===== src/rtl/wb_arbiter2_if.sv =====
// wb_arbiter2_if: one Wishbone classic link (request fields plus response).
//
// Handshake: a request is live while cyc and stb are both high; the request
// fields (we, sel, adr, dat_w) must stay stable until the slave answers with
// ack (or err) in the same cycle, which completes that single transfer. cyc may
// stay high across several transfers to keep the bus locked to one master.
interface wb_arbiter2_if;
  logic        cyc;
  logic        stb;
  logic        we;
  logic [3:0]  sel;
  logic [29:0] adr;
  logic [31:0] dat_w;
  logic [31:0] dat_r;
  logic        ack;
  logic        err;

  modport master (
    output cyc, stb, we, sel, adr, dat_w,
    input  dat_r, ack, err
  );

  modport slave (
    input  cyc, stb, we, sel, adr, dat_w,
    output dat_r, ack, err
  );
endinterface


===== src/rtl/wb_arbiter2.sv =====
// wb_arbiter2: two-master Wishbone classic arbiter sharing one slave bus.
// Registered round-robin grant; the owner keeps the bus while its cyc is high.
// Optional stall watchdog enabled by defining WB_TIMEOUT_EN: after
// TIMEOUT_CYCLES unanswered wait states the owner gets a one-cycle err and the
// slave bus is parked until the owner releases cyc.
module wb_arbiter2 #(
  parameter int unsigned TIMEOUT_CYCLES = 16
) (
  input  logic                 clk,
  input  logic                 rst,
  wb_arbiter2_if.slave         m0,
  wb_arbiter2_if.slave         m1,
  wb_arbiter2_if.master        s,
  output logic [1:0]           gnt
);

`ifdef WB_TIMEOUT_EN
  typedef enum logic [1:0] {
    ST_IDLE  = 2'd0,
    ST_GNT0  = 2'd1,
    ST_GNT1  = 2'd2,
    ST_ABORT = 2'd3
  } state_t;
`else
  typedef enum logic [1:0] {
    ST_IDLE = 2'd0,
    ST_GNT0 = 2'd1,
    ST_GNT1 = 2'd2
  } state_t;
`endif

  state_t state_q, state_d;
  logic   last_q, last_d;   // most recent owner: 0 = m0, 1 = m1
  logic   wd_fire;          // watchdog expires this cycle

  // State and last-owner registers; last resets to m1 so m0 wins the first tie.
  always_ff @(posedge clk or negedge rst) begin
    if (!rst) begin
      state_q <= ST_IDLE;
      last_q  <= 1'b1;
    end else begin
      state_q <= state_d;
      last_q  <= last_d;
    end
  end

`ifdef WB_TIMEOUT_EN
  localparam logic [7:0] WD_LAST = 8'(TIMEOUT_CYCLES - 1);

  logic [7:0] wd_q, wd_d;
  logic       own_stb;

  assign own_stb = ((state_q == ST_GNT0) && m0.stb) ||
                   ((state_q == ST_GNT1) && m1.stb);
  // An ack in the threshold cycle wins over the timeout.
  assign wd_fire = own_stb && !s.ack && (wd_q == WD_LAST);

  // Count unanswered strobe cycles; an ack or any state change restarts it.
  always_comb begin
    wd_d = wd_q;
    if ((state_d != state_q) || s.ack) begin
      wd_d = '0;
    end else if (own_stb) begin
      wd_d = wd_q + 8'd1;
    end
  end

  // Watchdog counter register.
  always_ff @(posedge clk or negedge rst) begin
    if (!rst) begin
      wd_q <= '0;
    end else begin
      wd_q <= wd_d;
    end
  end
`else
  assign wd_fire = 1'b0;
`endif

  // Next-state: round-robin on ties, hold while owner keeps cyc, hand over without a bubble.
  always_comb begin
    state_d = state_q;
    last_d  = last_q;
    case (state_q)
      ST_IDLE: begin
        if (m0.cyc && m1.cyc) begin
          state_d = last_q ? ST_GNT0 : ST_GNT1;
        end else if (m0.cyc) begin
          state_d = ST_GNT0;
        end else if (m1.cyc) begin
          state_d = ST_GNT1;
        end
      end
      ST_GNT0: begin
        if (!m0.cyc) begin
          state_d = m1.cyc ? ST_GNT1 : ST_IDLE;
        end
      end
      ST_GNT1: begin
        if (!m1.cyc) begin
          state_d = m0.cyc ? ST_GNT0 : ST_IDLE;
        end
      end
`ifdef WB_TIMEOUT_EN
      ST_ABORT: begin
        // The aborted owner is the last one granted; wait for it to let go.
        if (last_q && !m1.cyc) begin
          state_d = m0.cyc ? ST_GNT0 : ST_IDLE;
        end else if (!last_q && !m0.cyc) begin
          state_d = m1.cyc ? ST_GNT1 : ST_IDLE;
        end
      end
`endif
      default: state_d = ST_IDLE;
    endcase
`ifdef WB_TIMEOUT_EN
    if (wd_fire) begin
      state_d = ST_ABORT;
    end
`endif
    if (state_d == ST_GNT0) begin
      last_d = 1'b0;
    end else if (state_d == ST_GNT1) begin
      last_d = 1'b1;
    end
  end

  // Slave-bus mux and response routing, decoded from the registered state only.
  always_comb begin
    s.cyc   = 1'b0;
    s.stb   = 1'b0;
    s.we    = 1'b0;
    s.sel   = '0;
    s.adr   = '0;
    s.dat_w = '0;
    m0.ack  = 1'b0;
    m1.ack  = 1'b0;
    gnt     = 2'b00;
    case (state_q)
      ST_GNT0: begin
        s.cyc   = m0.cyc;
        s.stb   = m0.stb;
        s.we    = m0.we;
        s.sel   = m0.sel;
        s.adr   = m0.adr;
        s.dat_w = m0.dat_w;
        m0.ack  = s.ack;
        gnt     = 2'b01;
      end
      ST_GNT1: begin
        s.cyc   = m1.cyc;
        s.stb   = m1.stb;
        s.we    = m1.we;
        s.sel   = m1.sel;
        s.adr   = m1.adr;
        s.dat_w = m1.dat_w;
        m1.ack  = s.ack;
        gnt     = 2'b10;
      end
      default: ;
    endcase
    m0.dat_r = s.dat_r;
    m1.dat_r = s.dat_r;
    m0.err   = wd_fire && (state_q == ST_GNT0);
    m1.err   = wd_fire && (state_q == ST_GNT1);
  end

endmodule


===== src/flat_wrapper.sv =====
// flat-port wrapper written by rule: the top's interface ports become plain ports
module wb_arbiter2_flat 
#(
  parameter int unsigned TIMEOUT_CYCLES = 16
)
  (clk, rst, gnt, m0_cyc, m0_stb, m0_we, m0_sel, m0_adr, m0_dat_w, m0_dat_r, m0_ack, m0_err, m1_cyc, m1_stb, m1_we, m1_sel, m1_adr, m1_dat_w, m1_dat_r, m1_ack, m1_err, s_cyc, s_stb, s_we, s_sel, s_adr, s_dat_w, s_dat_r, s_ack, s_err);
  wb_arbiter2_if m0_i ();
  wb_arbiter2_if m1_i ();
  wb_arbiter2_if s_i ();
  input  logic clk;
  input  logic rst;
  output logic [1:0] gnt;
  input wire logic [$bits(m0_i.cyc)-1:0] m0_cyc;
  input wire logic [$bits(m0_i.stb)-1:0] m0_stb;
  input wire logic [$bits(m0_i.we)-1:0] m0_we;
  input wire logic [$bits(m0_i.sel)-1:0] m0_sel;
  input wire logic [$bits(m0_i.adr)-1:0] m0_adr;
  input wire logic [$bits(m0_i.dat_w)-1:0] m0_dat_w;
  output wire logic [$bits(m0_i.dat_r)-1:0] m0_dat_r;
  output wire logic [$bits(m0_i.ack)-1:0] m0_ack;
  output wire logic [$bits(m0_i.err)-1:0] m0_err;
  input wire logic [$bits(m1_i.cyc)-1:0] m1_cyc;
  input wire logic [$bits(m1_i.stb)-1:0] m1_stb;
  input wire logic [$bits(m1_i.we)-1:0] m1_we;
  input wire logic [$bits(m1_i.sel)-1:0] m1_sel;
  input wire logic [$bits(m1_i.adr)-1:0] m1_adr;
  input wire logic [$bits(m1_i.dat_w)-1:0] m1_dat_w;
  output wire logic [$bits(m1_i.dat_r)-1:0] m1_dat_r;
  output wire logic [$bits(m1_i.ack)-1:0] m1_ack;
  output wire logic [$bits(m1_i.err)-1:0] m1_err;
  output wire logic [$bits(s_i.cyc)-1:0] s_cyc;
  output wire logic [$bits(s_i.stb)-1:0] s_stb;
  output wire logic [$bits(s_i.we)-1:0] s_we;
  output wire logic [$bits(s_i.sel)-1:0] s_sel;
  output wire logic [$bits(s_i.adr)-1:0] s_adr;
  output wire logic [$bits(s_i.dat_w)-1:0] s_dat_w;
  input wire logic [$bits(s_i.dat_r)-1:0] s_dat_r;
  input wire logic [$bits(s_i.ack)-1:0] s_ack;
  input wire logic [$bits(s_i.err)-1:0] s_err;
  assign m0_i.cyc = m0_cyc;
  assign m0_i.stb = m0_stb;
  assign m0_i.we = m0_we;
  assign m0_i.sel = m0_sel;
  assign m0_i.adr = m0_adr;
  assign m0_i.dat_w = m0_dat_w;
  assign m0_dat_r = m0_i.dat_r;
  assign m0_ack = m0_i.ack;
  assign m0_err = m0_i.err;
  assign m1_i.cyc = m1_cyc;
  assign m1_i.stb = m1_stb;
  assign m1_i.we = m1_we;
  assign m1_i.sel = m1_sel;
  assign m1_i.adr = m1_adr;
  assign m1_i.dat_w = m1_dat_w;
  assign m1_dat_r = m1_i.dat_r;
  assign m1_ack = m1_i.ack;
  assign m1_err = m1_i.err;
  assign s_cyc = s_i.cyc;
  assign s_stb = s_i.stb;
  assign s_we = s_i.we;
  assign s_sel = s_i.sel;
  assign s_adr = s_i.adr;
  assign s_dat_w = s_i.dat_w;
  assign s_i.dat_r = s_dat_r;
  assign s_i.ack = s_ack;
  assign s_i.err = s_err;
  wb_arbiter2 #(.TIMEOUT_CYCLES(TIMEOUT_CYCLES)) u_core (.clk(clk), .rst(rst), .m0(m0_i), .m1(m1_i), .s(s_i), .gnt(gnt));
endmodule

===== config.mk =====
export PLATFORM = asap7
export DESIGN_NAME = wb_arbiter2_flat
export DESIGN_NICKNAME = d
export VERILOG_FILES = /design/src/rtl/wb_arbiter2_if.sv /design/src/rtl/wb_arbiter2.sv /design/src/flat_wrapper.sv
export SDC_FILE = /design/constraint.sdc
export NUM_CORES = 1
export LEC_CHECK = 0
export BUFFER_PORTS_ARGS = -buffer_cell BUFx2_ASAP7_75t_R
export CAP_MARGIN = 20
export CORE_MARGIN = 1
export CORE_UTILIZATION = 27
export CORNER = TC
export CTS_BUF_LIST = BUFx4_ASAP7_75t_R BUFx8_ASAP7_75t_R BUFx16f_ASAP7_75t_R
export CTS_CLUSTER_DIAMETER = 10
export DETAILED_ROUTE_END_ITERATION = 6
export GPL_TIMING_DRIVEN = 0
export PLACE_DENSITY = 0.82
export SETUP_SLACK_MARGIN = 10.0
export SYNTH_ARGS = -nofsm -noshare
export SYNTH_HDL_FRONTEND = slang
export SYNTH_SLANG_ARGS = --single-unit

===== constraint.sdc =====
# times in ps, capacitances in fF
create_clock -name clk -period 280 [get_ports clk]
set_clock_uncertainty 10 [all_clocks]
set_input_delay 42 -clock clk [delete_from_list [all_inputs] [get_ports clk]]
set_output_delay 42 -clock clk [all_outputs]
set_load 2 [all_outputs]

==> impl_metrics.yaml, run 1 <==
power:
  vdd_ir_drop_max_mv: 1.67
  powerDensity_nw_per_um2: 8170
  switching_share: 0.374
  p_leak_nw: 46.3
  pwr-share-seq: 0.044
  comb_power_share: 0.869
  clockPowerShare: 0.087
  p_int_mw: 0.234
  p_total_mw: 0.374
  switchingPower_mw: 0.140
worst_setup_path:
  cp_data_arrival_time_ps: 243
  setup.worst_path.class: "register to primary output"
  cp_slowest_cell: "DFFASRHQNx1"
  reg2reg_depth: 5
  critical_path.top_delay_family: "buffers and inverters"
  reg2reg_slack_ps: 70
  max_stage_delay_ps: 72
  r2r_start: "u_core.state_q[0]"
  cp_max_fo: 10
  crit_required_ps: 228
  crit_path_end_kind: "primary output"
  critPathBufInv: 3
  crit_chain: "BUFx3 > AND2x6 > BUFx6f > AO22x2 > BUFx2"
  startpoint_type: "register"
  timing.rr.end: "u_core.state_q[0]"
global_route:
  overflow: 0
  grt_pass1_vias: 3142
  grt_pass1_wl_um: 1580
  grt_max_degree: 11
  grt_usage: 0.112
clock_tree:
  insertion_delay_ps: 44
  ctsHtreeMaxLevel: 1
  cts_root_buffer: "BUFx4"
  numCtsBuffers: 3
  cts_num_sinks: 3
  clock_path_buffers: 2
  cts_tree: "built"
  clkTransAtPathRegs_ps: 11
logic_synthesis:
  ys_seq_elements: 3
  synth.avg_cell_area_sq_um: 0.114
  synth_seq_area_share: 0.0580
  synth_cell_types: 20
  synthesis.area_sq_um: 19.6
  syn_inst: 172
  ys_warn_count: 1
route:
  remaining_drc_errors: 0
  routed_wl_um: 1150
  first_pass_iters: 2
  vias: 3156
  vias_per_cell: 5.91
  drtIter0Drc: 41
  routedWlPerCell_um: 2.16
  ant_nets: 0
placed_design:
  dp_slack_ps: 24.7
  placed_cells: 514
  dp_hpwl_um: 978
  portBuffers: 277
  placed_area_sq_um: 41.7
  place.gp.congestion: 0.577
timing:
  worst_slew_margin_rel: 0.858
  fin_tns_setup_ps: -778
  fmaxAchievable_mhz: 3400
  min_period_over_period: 1.05
  worstMarginPinSlew_ps: 45.5
  period_minus_slack_ps: 294
  hold_viol: 0
  finalWorstSetupSlack_ps: -14.5
  drv_slew: 0
  rsz0062_at_grt: "yes"
  final-setup-viol-count: 69
floorplanning:
  io_pins: 313
  start_util: 0.276
  num_rows: 31
  die_y_um: 10.5
  die_x_um: 10.5
  core_region_area_sq_um: 71.0
  dieArea_sq_um: 111
cells_and_area:
  drive_gt1_frac: 0.964
  diodes: 0
  instances_no_fill: 534
  layout_common_cells: "BUFx2, AO22x2, BUFx6f, BUFx3, BUFx4"
  nNetsFinal: 647
  layout_commonest_cell: "BUFx2"
  fill_cells: 392
  postLayoutCellArea_sq_um: 45.7
  area_growth_pct: 133
hold_path:
  hp-class: "input port to async pin"
job:
  maxCapViolCount: 0
status:
  status: "complete, but fails checks"
  failed_checks: "negative setup slack"
## stage by stage
stage / hold WS, ps / util
3_5_place_dp: 26.1 / 0.588
2_1_floorplan: 5.33 / -
6_report: 10.4 / 0.645
5_1_grt: 10.9 / 0.645
3_3_place_gp: 26.0 / 0.588
4_1_cts: 10.5 / 0.630
## cells in the mapped netlist
cell,instances,share of area
AO22x2,69,0.51
DFFASRHQNx1,3,0.058
INVx1,3,0.0067
AND2x4,2,0.015
OAI21x1,1,0.0059
AO22x1,1,0.0067
TIELOx1,1,0.0022
TIEHIx1,1,0.0022
BUFx2,66,0.25
AND3x1,2,0.0089
NAND2x1,1,0.0045
OA21x2,2,0.010
AND2x2,2,0.0089
INVx2,1,0.0030
AO221x1,1,0.0074
OA211x2,1,0.0059
INVx3,1,0.0037
BUFx3,6,0.027
BUFx12f,1,0.013
BUFx6f,7,0.052
## cell families (layout without fill, tap and decap cells)
family,after synthesis,count (layout),synth area share
flops,3,3,0.0580
buf+inv,85,380,0.351
other cells,2,5,0.00446
simple gates,7,9,0.0372
compound gates,75,75,0.549
## registers in the layout (all words and copies together) (netlist names)
register        count
u_core.last_q       1
u_core.state_q      2
## per-layer routing
layer	routed length, um	share of wire	global-route usage	up-vias
M7	0	0	0	-
M6	0	0	0	0
M5	159	0.14	0.0807	0
M4	207	0.18	0.0797	182
M3	448	0.39	0.197	374
M2	337	0.29	0.199	1425
M1	-	-	-	1175
## what timing repair did
action,CTS,global route
resized for setup,54,12
pin swaps,1,0
setup endpoints to repair,71,72
hold buffers,2,0
gates cloned,3,4
setup buffers,5,2
endpoints found under the hold margin,3,0
## cell type report
type	count	area (sq um)	share of cell area
repair buffers	291	23.2	0.507
multi-input cells	84	11.8	0.259
plain buffers	80	6.91	0.151
well taps	62	1.81	0.0395
flip-flops and latches	3	1.14	0.0249
clock buffers	4	0.408	0.00893
inverters	5	0.262	0.00574
tie cells	5	0.219	0.00478
## worst reg2reg max path: cells and delay by family (launching register included)
kind | cells | stage delay (ps)
AOI/OAI and AO/OA | 1 | 27
buffers and inverters | 2 | 49
DFF | 1 | 72
and+or+nand+nor | 2 | 36
## power groups by stage
| stage | combinational (mW) | sequential, mW | clock, mW |
|---|---|---|---|
| after floorplan | 0.160 | 0.0174 | 0 |
| after global placement | 0.274 | 0.0177 | 0 |
| after detailed placement | 0.276 | 0.0178 | 0 |
| after CTS | 0.311 | 0.0173 | 0.0325 |
| after global routing | 0.337 | 0.0165 | 0.0340 |
| final | 0.325 | 0.0164 | 0.0325 |
## how the worst max path moves through the flow
stage,startpoint,to,slack [ps],depth (start not counted)
6_report,u_core.state_q[0],s_adr[23],-14,5
5_1_grt,u_core.state_q[0],s_dat_w[1],-20,5
4_1_cts,u_core.state_q[1],s_adr[23],-14,5
3_5_place_dp,u_core.state_q[0],s_we,25,5
3_3_place_gp,u_core.state_q[1],s_we,26,5
2_1_floorplan,u_core.state_q[1],s_adr[0],56,4
(Power assumes the default switching activity.)
==> run 2: changes to the inputs <==
==> constraint.sdc (replaced) <==
# times in ps, capacitances in fF
create_clock -name clk -period 300 [get_ports clk]
set_clock_uncertainty 10 [all_clocks]
set_input_delay 45 -clock clk [delete_from_list [all_inputs] [get_ports clk]]
set_output_delay 45 -clock clk [all_outputs]
set_load 2 [all_outputs]
==> run 2 against run 1 <==
Net effect:
- the flow now finishes without violations
- sequential power decreased by 7%
- cell count unchanged
- clock power decreased by 6.5%
- non-clock buffer count unchanged
- critical path depth unchanged
- global-route usage decreased by 0.097 points
- flip-flop and latch count unchanged
- total power decreased by 6.7%
- register-to-register slack improved by 20 ps
- largest power group unchanged
- highest routed layer unchanged
==> impl_metrics.yaml, run 2 (same netlist as run 1, synthesis figures left out) <==
timing:
  hold_viol: 0
  fmaxAchievable_mhz: 3360
  min_period_over_period: 0.992
  worstMarginPinSlew_ps: 45.6
  worst_slew_margin_rel: 0.857
  final-setup-viol-count: 0
  rsz0062_at_grt: "yes"
  period_minus_slack_ps: 298
  drv_slew: 0
cells_and_area:
  nNetsFinal: 647
  drive_gt1_frac: 0.964
  layout_common_cells: "BUFx2, AO22x2, BUFx6f, BUFx3, BUFx4"
  diodes: 0
  regMostFlops: "u_core.state_q"
  area_growth_pct: 133
  utilization: 0.644
  layout_commonest_cell: "BUFx2"
  top_regs: "u_core.state_q (2), u_core.last_q (1)"
  postLayoutCellArea_sq_um: 45.7
  largest_reg_flops: 2
route:
  first_pass_iters: 2
  vias: 3156
  ant_nets: 0
  remaining_drc_errors: 0
  vias_per_cell: 5.91
  routedWlPerCell_um: 2.16
  routed_wl_um: 1150
  drtIter0Drc: 25
global_route:
  grt_usage: 0.111
  grt_max_degree: 11
  grt_pass1_vias: 3116
  overflow: 0
  grt_pass1_wl_um: 1560
worst_setup_path:
  cp_max_fo: 10
  startpoint_type: "register"
  setup.worst_path.class: "register to primary output"
  critPathLaunch: "u_core.state_q[0]"
  reg2reg_depth: 5
  critical_path_depth: 5
  critical_path.top_delay_family: "buffers and inverters"
  r2r_start: "u_core.state_q[0]"
  max_stage_delay_ps: 72
  crit_path_end_kind: "primary output"
  critPathBufInv: 3
  reg2reg_slack_ps: 90
  critPathCapture: "s_adr[23]"
  timing.rr.end: "u_core.state_q[0]"
  crit_chain: "BUFx3 > AND2x6 > BUFx6f > AO22x2 > BUFx2"
  crit_required_ps: 245
  cp_slowest_cell: "DFFASRHQNx1"
  cp_data_arrival_time_ps: 243
floorplanning:
  core_region_area_sq_um: 71.0
  dieArea_sq_um: 111
  num_rows: 31
  die_y_um: 10.5
  die_x_um: 10.5
  io_pins: 313
  start_util: 0.276
power:
  switching_share: 0.374
  vdd_ir_drop_max_mv: 1.54
  p_total_mw: 0.349
  comb_power_share: 0.869
  powerDensity_nw_per_um2: 7630
  pwr-share-seq: 0.044
  p_leak_nw: 46.3
  clockPowerShare: 0.087
  p_int_mw: 0.218
  switchingPower_mw: 0.130
job:
  maxCapViolCount: 0
hold_path:
  hp-class: "input port to async pin"
clock_tree:
  cts_num_sinks: 3
  insertion_delay_ps: 45
  clkTransAtPathRegs_ps: 11
  ctsHtreeMaxLevel: 1
  cts_root_buffer: "BUFx4"
  numCtsBuffers: 3
  cts_tree: "built"
  clock_path_buffers: 2
placed_design:
  portBuffers: 277
  placed_area_sq_um: 41.7
  dp_hpwl_um: 978
  place.gp.congestion: 0.577
status:
  status: "complete, no violations"
[run 2: cell types whose count changed in the layout (fill, tap and decap cells not counted)]
cell / previous run / this run
BUFx3: 11 / 12
BUFx4f: 3 / 2
[run 2: layout make-up]
cell class                      count  area (sq um)
Tie cell                            5         0.219
Inverter                            5         0.262
Clock buffer                        4         0.408
Timing Repair Buffer              291          23.1
Sequential cell                     3          1.14
Tap cell                           62          1.81
Buffer                             80          6.91
Multi-Input combinational cell     84          11.8
Fill cell                         387          25.3
[run 2: per-layer routing]
layer / share of wire / global-route usage / vias to the layer above / routed length [um]
M7: 0 / 0 / - / 0
M2: 0.30 / 0.196 / 1419 / 342
M5: 0.14 / 0.0799 / 0 / 157
M3: 0.39 / 0.195 / 380 / 451
M1: - / - / 1175 / -
M6: 0 / 0 / 0 / 0
M4: 0.17 / 0.0808 / 182 / 201
[run 2: worst min-delay path: cells and delay by family]
family   cells  cell delay [ps]
buf+inv      3               50
[run 2: power groups by stage]
stage	Clock (mW)	Combinational, mW	Sequential (mW)
after floorplan	0	0.150	0.0162
after global placement	0	0.255	0.0165
after detailed placement	0	0.258	0.0166
after CTS	0.0303	0.284	0.0161
after global routing	0.0317	0.314	0.0154
final	0.0304	0.303	0.0153
[run 2: through the flow]
step	worst slack [ps]	std cells	TNS [ps]	hold WS [ps]
after floorplan	72.6	175	0	8.33
after global placement	43.1	514	0	29.0
after detailed placement	41.7	514	0	29.1
after CTS	2.79	528	0	13.5
after global routing	-3.24	534	-52.2	13.9
final	2.43	534	0	13.1
[run 2: timing repair]
item	CTS	global route
gates resized for setup	39	26
hold buffers	2	0
pin swaps	1	0
cloned	3	4
endpoints found under the setup margin	69	69
endpoints found under the hold margin	3	0
setup buffers	5	2
[run 2: how the worst min path moves through the flow]
stage / start / endpoint / slack (ps) / depth (start not counted)
after floorplan: rst / u_core.last_q / 8 / 0
after global placement: rst / u_core.state_q[1] / 29 / 1
after detailed placement: rst / u_core.state_q[1] / 29 / 1
after CTS: rst / u_core.state_q[1] / 14 / 3
after global routing: rst / u_core.state_q[1] / 14 / 3
final: rst / u_core.state_q[1] / 13 / 3
==> run 3: changes to the inputs <==
--- a/config.mk
+++ b/config.mk
@@ -15,7 +15,7 @@
 export DETAILED_ROUTE_END_ITERATION = 6
 export GPL_TIMING_DRIVEN = 0
 export PLACE_DENSITY = 0.82
-export SETUP_SLACK_MARGIN = 10.0
+export SETUP_SLACK_MARGIN = 5.0
 export SYNTH_ARGS = -nofsm -noshare
 export SYNTH_HDL_FRONTEND = slang
 export SYNTH_SLANG_ARGS = --single-unit
==> run 3 against run 2 <==
Net effect:
- combinational power down 2%
- sequential share of layout area about the same
- routed wire length down 1.9%
- clock-buffer cell count unchanged
- register-to-register slack about the same
- utilization down 0.66 points
- maximum frequency down 0.39%
- global-route usage about the same
- critical path depth down 1
==> impl_metrics.yaml, run 3 (same netlist as run 1, synthesis figures left out) <==
power:
  powerDensity_nw_per_um2: 7570
  p_int_mw: 0.214
  vdd_ir_drop_max_mv: 1.42
  pwr-share-seq: 0.047
  switching_share: 0.374
  p_leak_nw: 45.6
  clockPowerShare: 0.088
  comb_power_share: 0.864
  p_total_mw: 0.343
  switchingPower_mw: 0.128
worst_setup_path:
  crit_required_ps: 245
  setup.worst_path.class: "register to primary output"
  startpoint_type: "register"
  cp_data_arrival_time_ps: 244
  crit_path_end_kind: "primary output"
  cp_max_fo: 10
cells_and_area:
  diodes: 0
  area_growth_pct: 131
  layout_common_cells: "BUFx2, AO22x2, BUFx6f, BUFx3, BUFx4"
  largest_reg_flops: 2
  fill_cells: 390
  top_regs: "u_core.state_q (2), u_core.last_q (1)"
  postLayoutCellArea_sq_um: 45.2
  regMostFlops: "u_core.state_q"
  layout_commonest_cell: "BUFx2"
  nNetsFinal: 643
  drive_gt1_frac: 0.964
timing:
  rsz0062_at_grt: "yes"
  drv_slew: 0
  fmaxAchievable_mhz: 3350
  whs_ps: 13.1
  hold_viol: 0
  period_minus_slack_ps: 299
  worstMarginPinSlew_ps: 59.5
  worst_slew_margin_rel: 0.814
  finalWorstSetupSlack_ps: 1.27
  final-setup-viol-count: 0
  min_period_over_period: 0.996
status:
  status: "complete, no violations"
route:
  routedWlPerCell_um: 2.13
  dr_wl_m4_um: 200
  vias_per_cell: 5.95
  drtIter0Drc: 39
  m2Wirelength_um: 328
  m3WireLength_um: 443
  ant_nets: 0
  routed_wl_um: 1130
  remaining_drc_errors: 0
  first_pass_iters: 2
  vias: 3151
floorplanning:
  num_rows: 31
  core_region_area_sq_um: 71.0
  start_util: 0.276
  dieArea_sq_um: 111
  die_y_um: 10.5
  die_x_um: 10.5
  io_pins: 313
global_route:
  m2_usage: 0.197
  top_usage_layer: "M2"
  overflow: 0
  grt_pass1_wl_um: 1560
  use_m4: 0.0786
  grt_max_degree: 11
  grt_pass1_vias: 3099
  use_m3: 0.195
  grt_usage: 0.110
placed_design:
  place.gp.congestion: 0.577
  dp_hpwl_um: 978
  portBuffers: 277
  placed_area_sq_um: 41.7
  dp_slack_ps: 41.7
clock_tree:
  cts_root_buffer: "BUFx4"
  numCtsBuffers: 3
  ctsHtreeMaxLevel: 1
  insertion_delay_ps: 44
  cts_num_sinks: 3
  clock_path_buffers: 2
  clkTransAtPathRegs_ps: 11
  cts_tree: "built"
hold_path:
  hp-class: "input port to async pin"
job:
  maxCapViolCount: 0
run 3: cell types whose count changed in the layout (fill, tap and decap cells not counted), sizes merged:
cell / delta
BUF: -3
AND2: -1
run 3: per-stage QoR:
stage / cells / TNS (ps) / utilization
4_1_cts: 528 / 0 / 0.612
3_3_place_gp: 514 / 0 / 0.588
5_1_grt: 530 / -156 / 0.638
3_5_place_dp: 514 / 0 / 0.588
6_report: 530 / 0 / 0.638
2_1_floorplan: 175 / 0 / -
run 3: path summary, 6_finish.rpt:
| path | end | slack [ps] | depth (start not counted) | start |
|---|---|---|---|---|
| min in group clk | u_core.state_q[1] | 15 | 2 | m1_cyc |
| hold reg to reg | u_core.last_q | 81 | 2 | u_core.last_q |
| setup reg to reg | u_core.state_q[0] | 89 | 5 | u_core.state_q[0] |
| max in group asynchronous | u_core.last_q | 244 | 3 | rst |
| setup / recovery | s_adr[23] | 1 | 4 | u_core.state_q[1] |
| hold / removal | u_core.state_q[1] | 13 | 3 | rst |
run 3: repair_timing:
action | CTS | global route
setup endpoints to repair | 69 | 69
setup buffers | 5 | 1
gates resized for setup | 15 | 47
gates cloned | 3 | 1
pin swaps | 1 | 0
hold endpoints to repair | 3 | 0
hold buffers | 2 | 0
run 3: metal layers:
layer,vias to the layer above,part of all wire
M4,184,0.18
M2,1426,0.29
M1,1166,-
M5,2,0.14
M6,0,0
M7,-,0
M3,373,0.39
run 3: layout make-up:
cell class / count / area [sq um] / area share
repair buffers: 288 / 22.8 / 0.504
multi-input cells: 83 / 11.7 / 0.258
plain buffers: 80 / 6.91 / 0.153
well taps: 62 / 1.81 / 0.0400
flip-flops and latches: 3 / 1.14 / 0.0251
clock buffers: 4 / 0.408 / 0.00902
inverters: 5 / 0.262 / 0.00580
tie cells: 5 / 0.219 / 0.00483
run 3: critical path, stage by stage, from the launching register on:
cell,delay [ps]
DFFASRHQNx1,78
AND2x4,40
BUFx4f,28
AO22x2,28
BUFx2,22
run 3: power groups by stage:
| stage | clock [mW] | sequential, mW | combinational, mW |
|---|---|---|---|
| floorplan | 0 | 0.0162 | 0.150 |
| global placement | 0 | 0.0165 | 0.255 |
| detailed placement | 0 | 0.0166 | 0.258 |
| CTS | 0.0303 | 0.0161 | 0.272 |
| global route | 0.0317 | 0.0164 | 0.307 |
| finish | 0.0303 | 0.0162 | 0.296 |
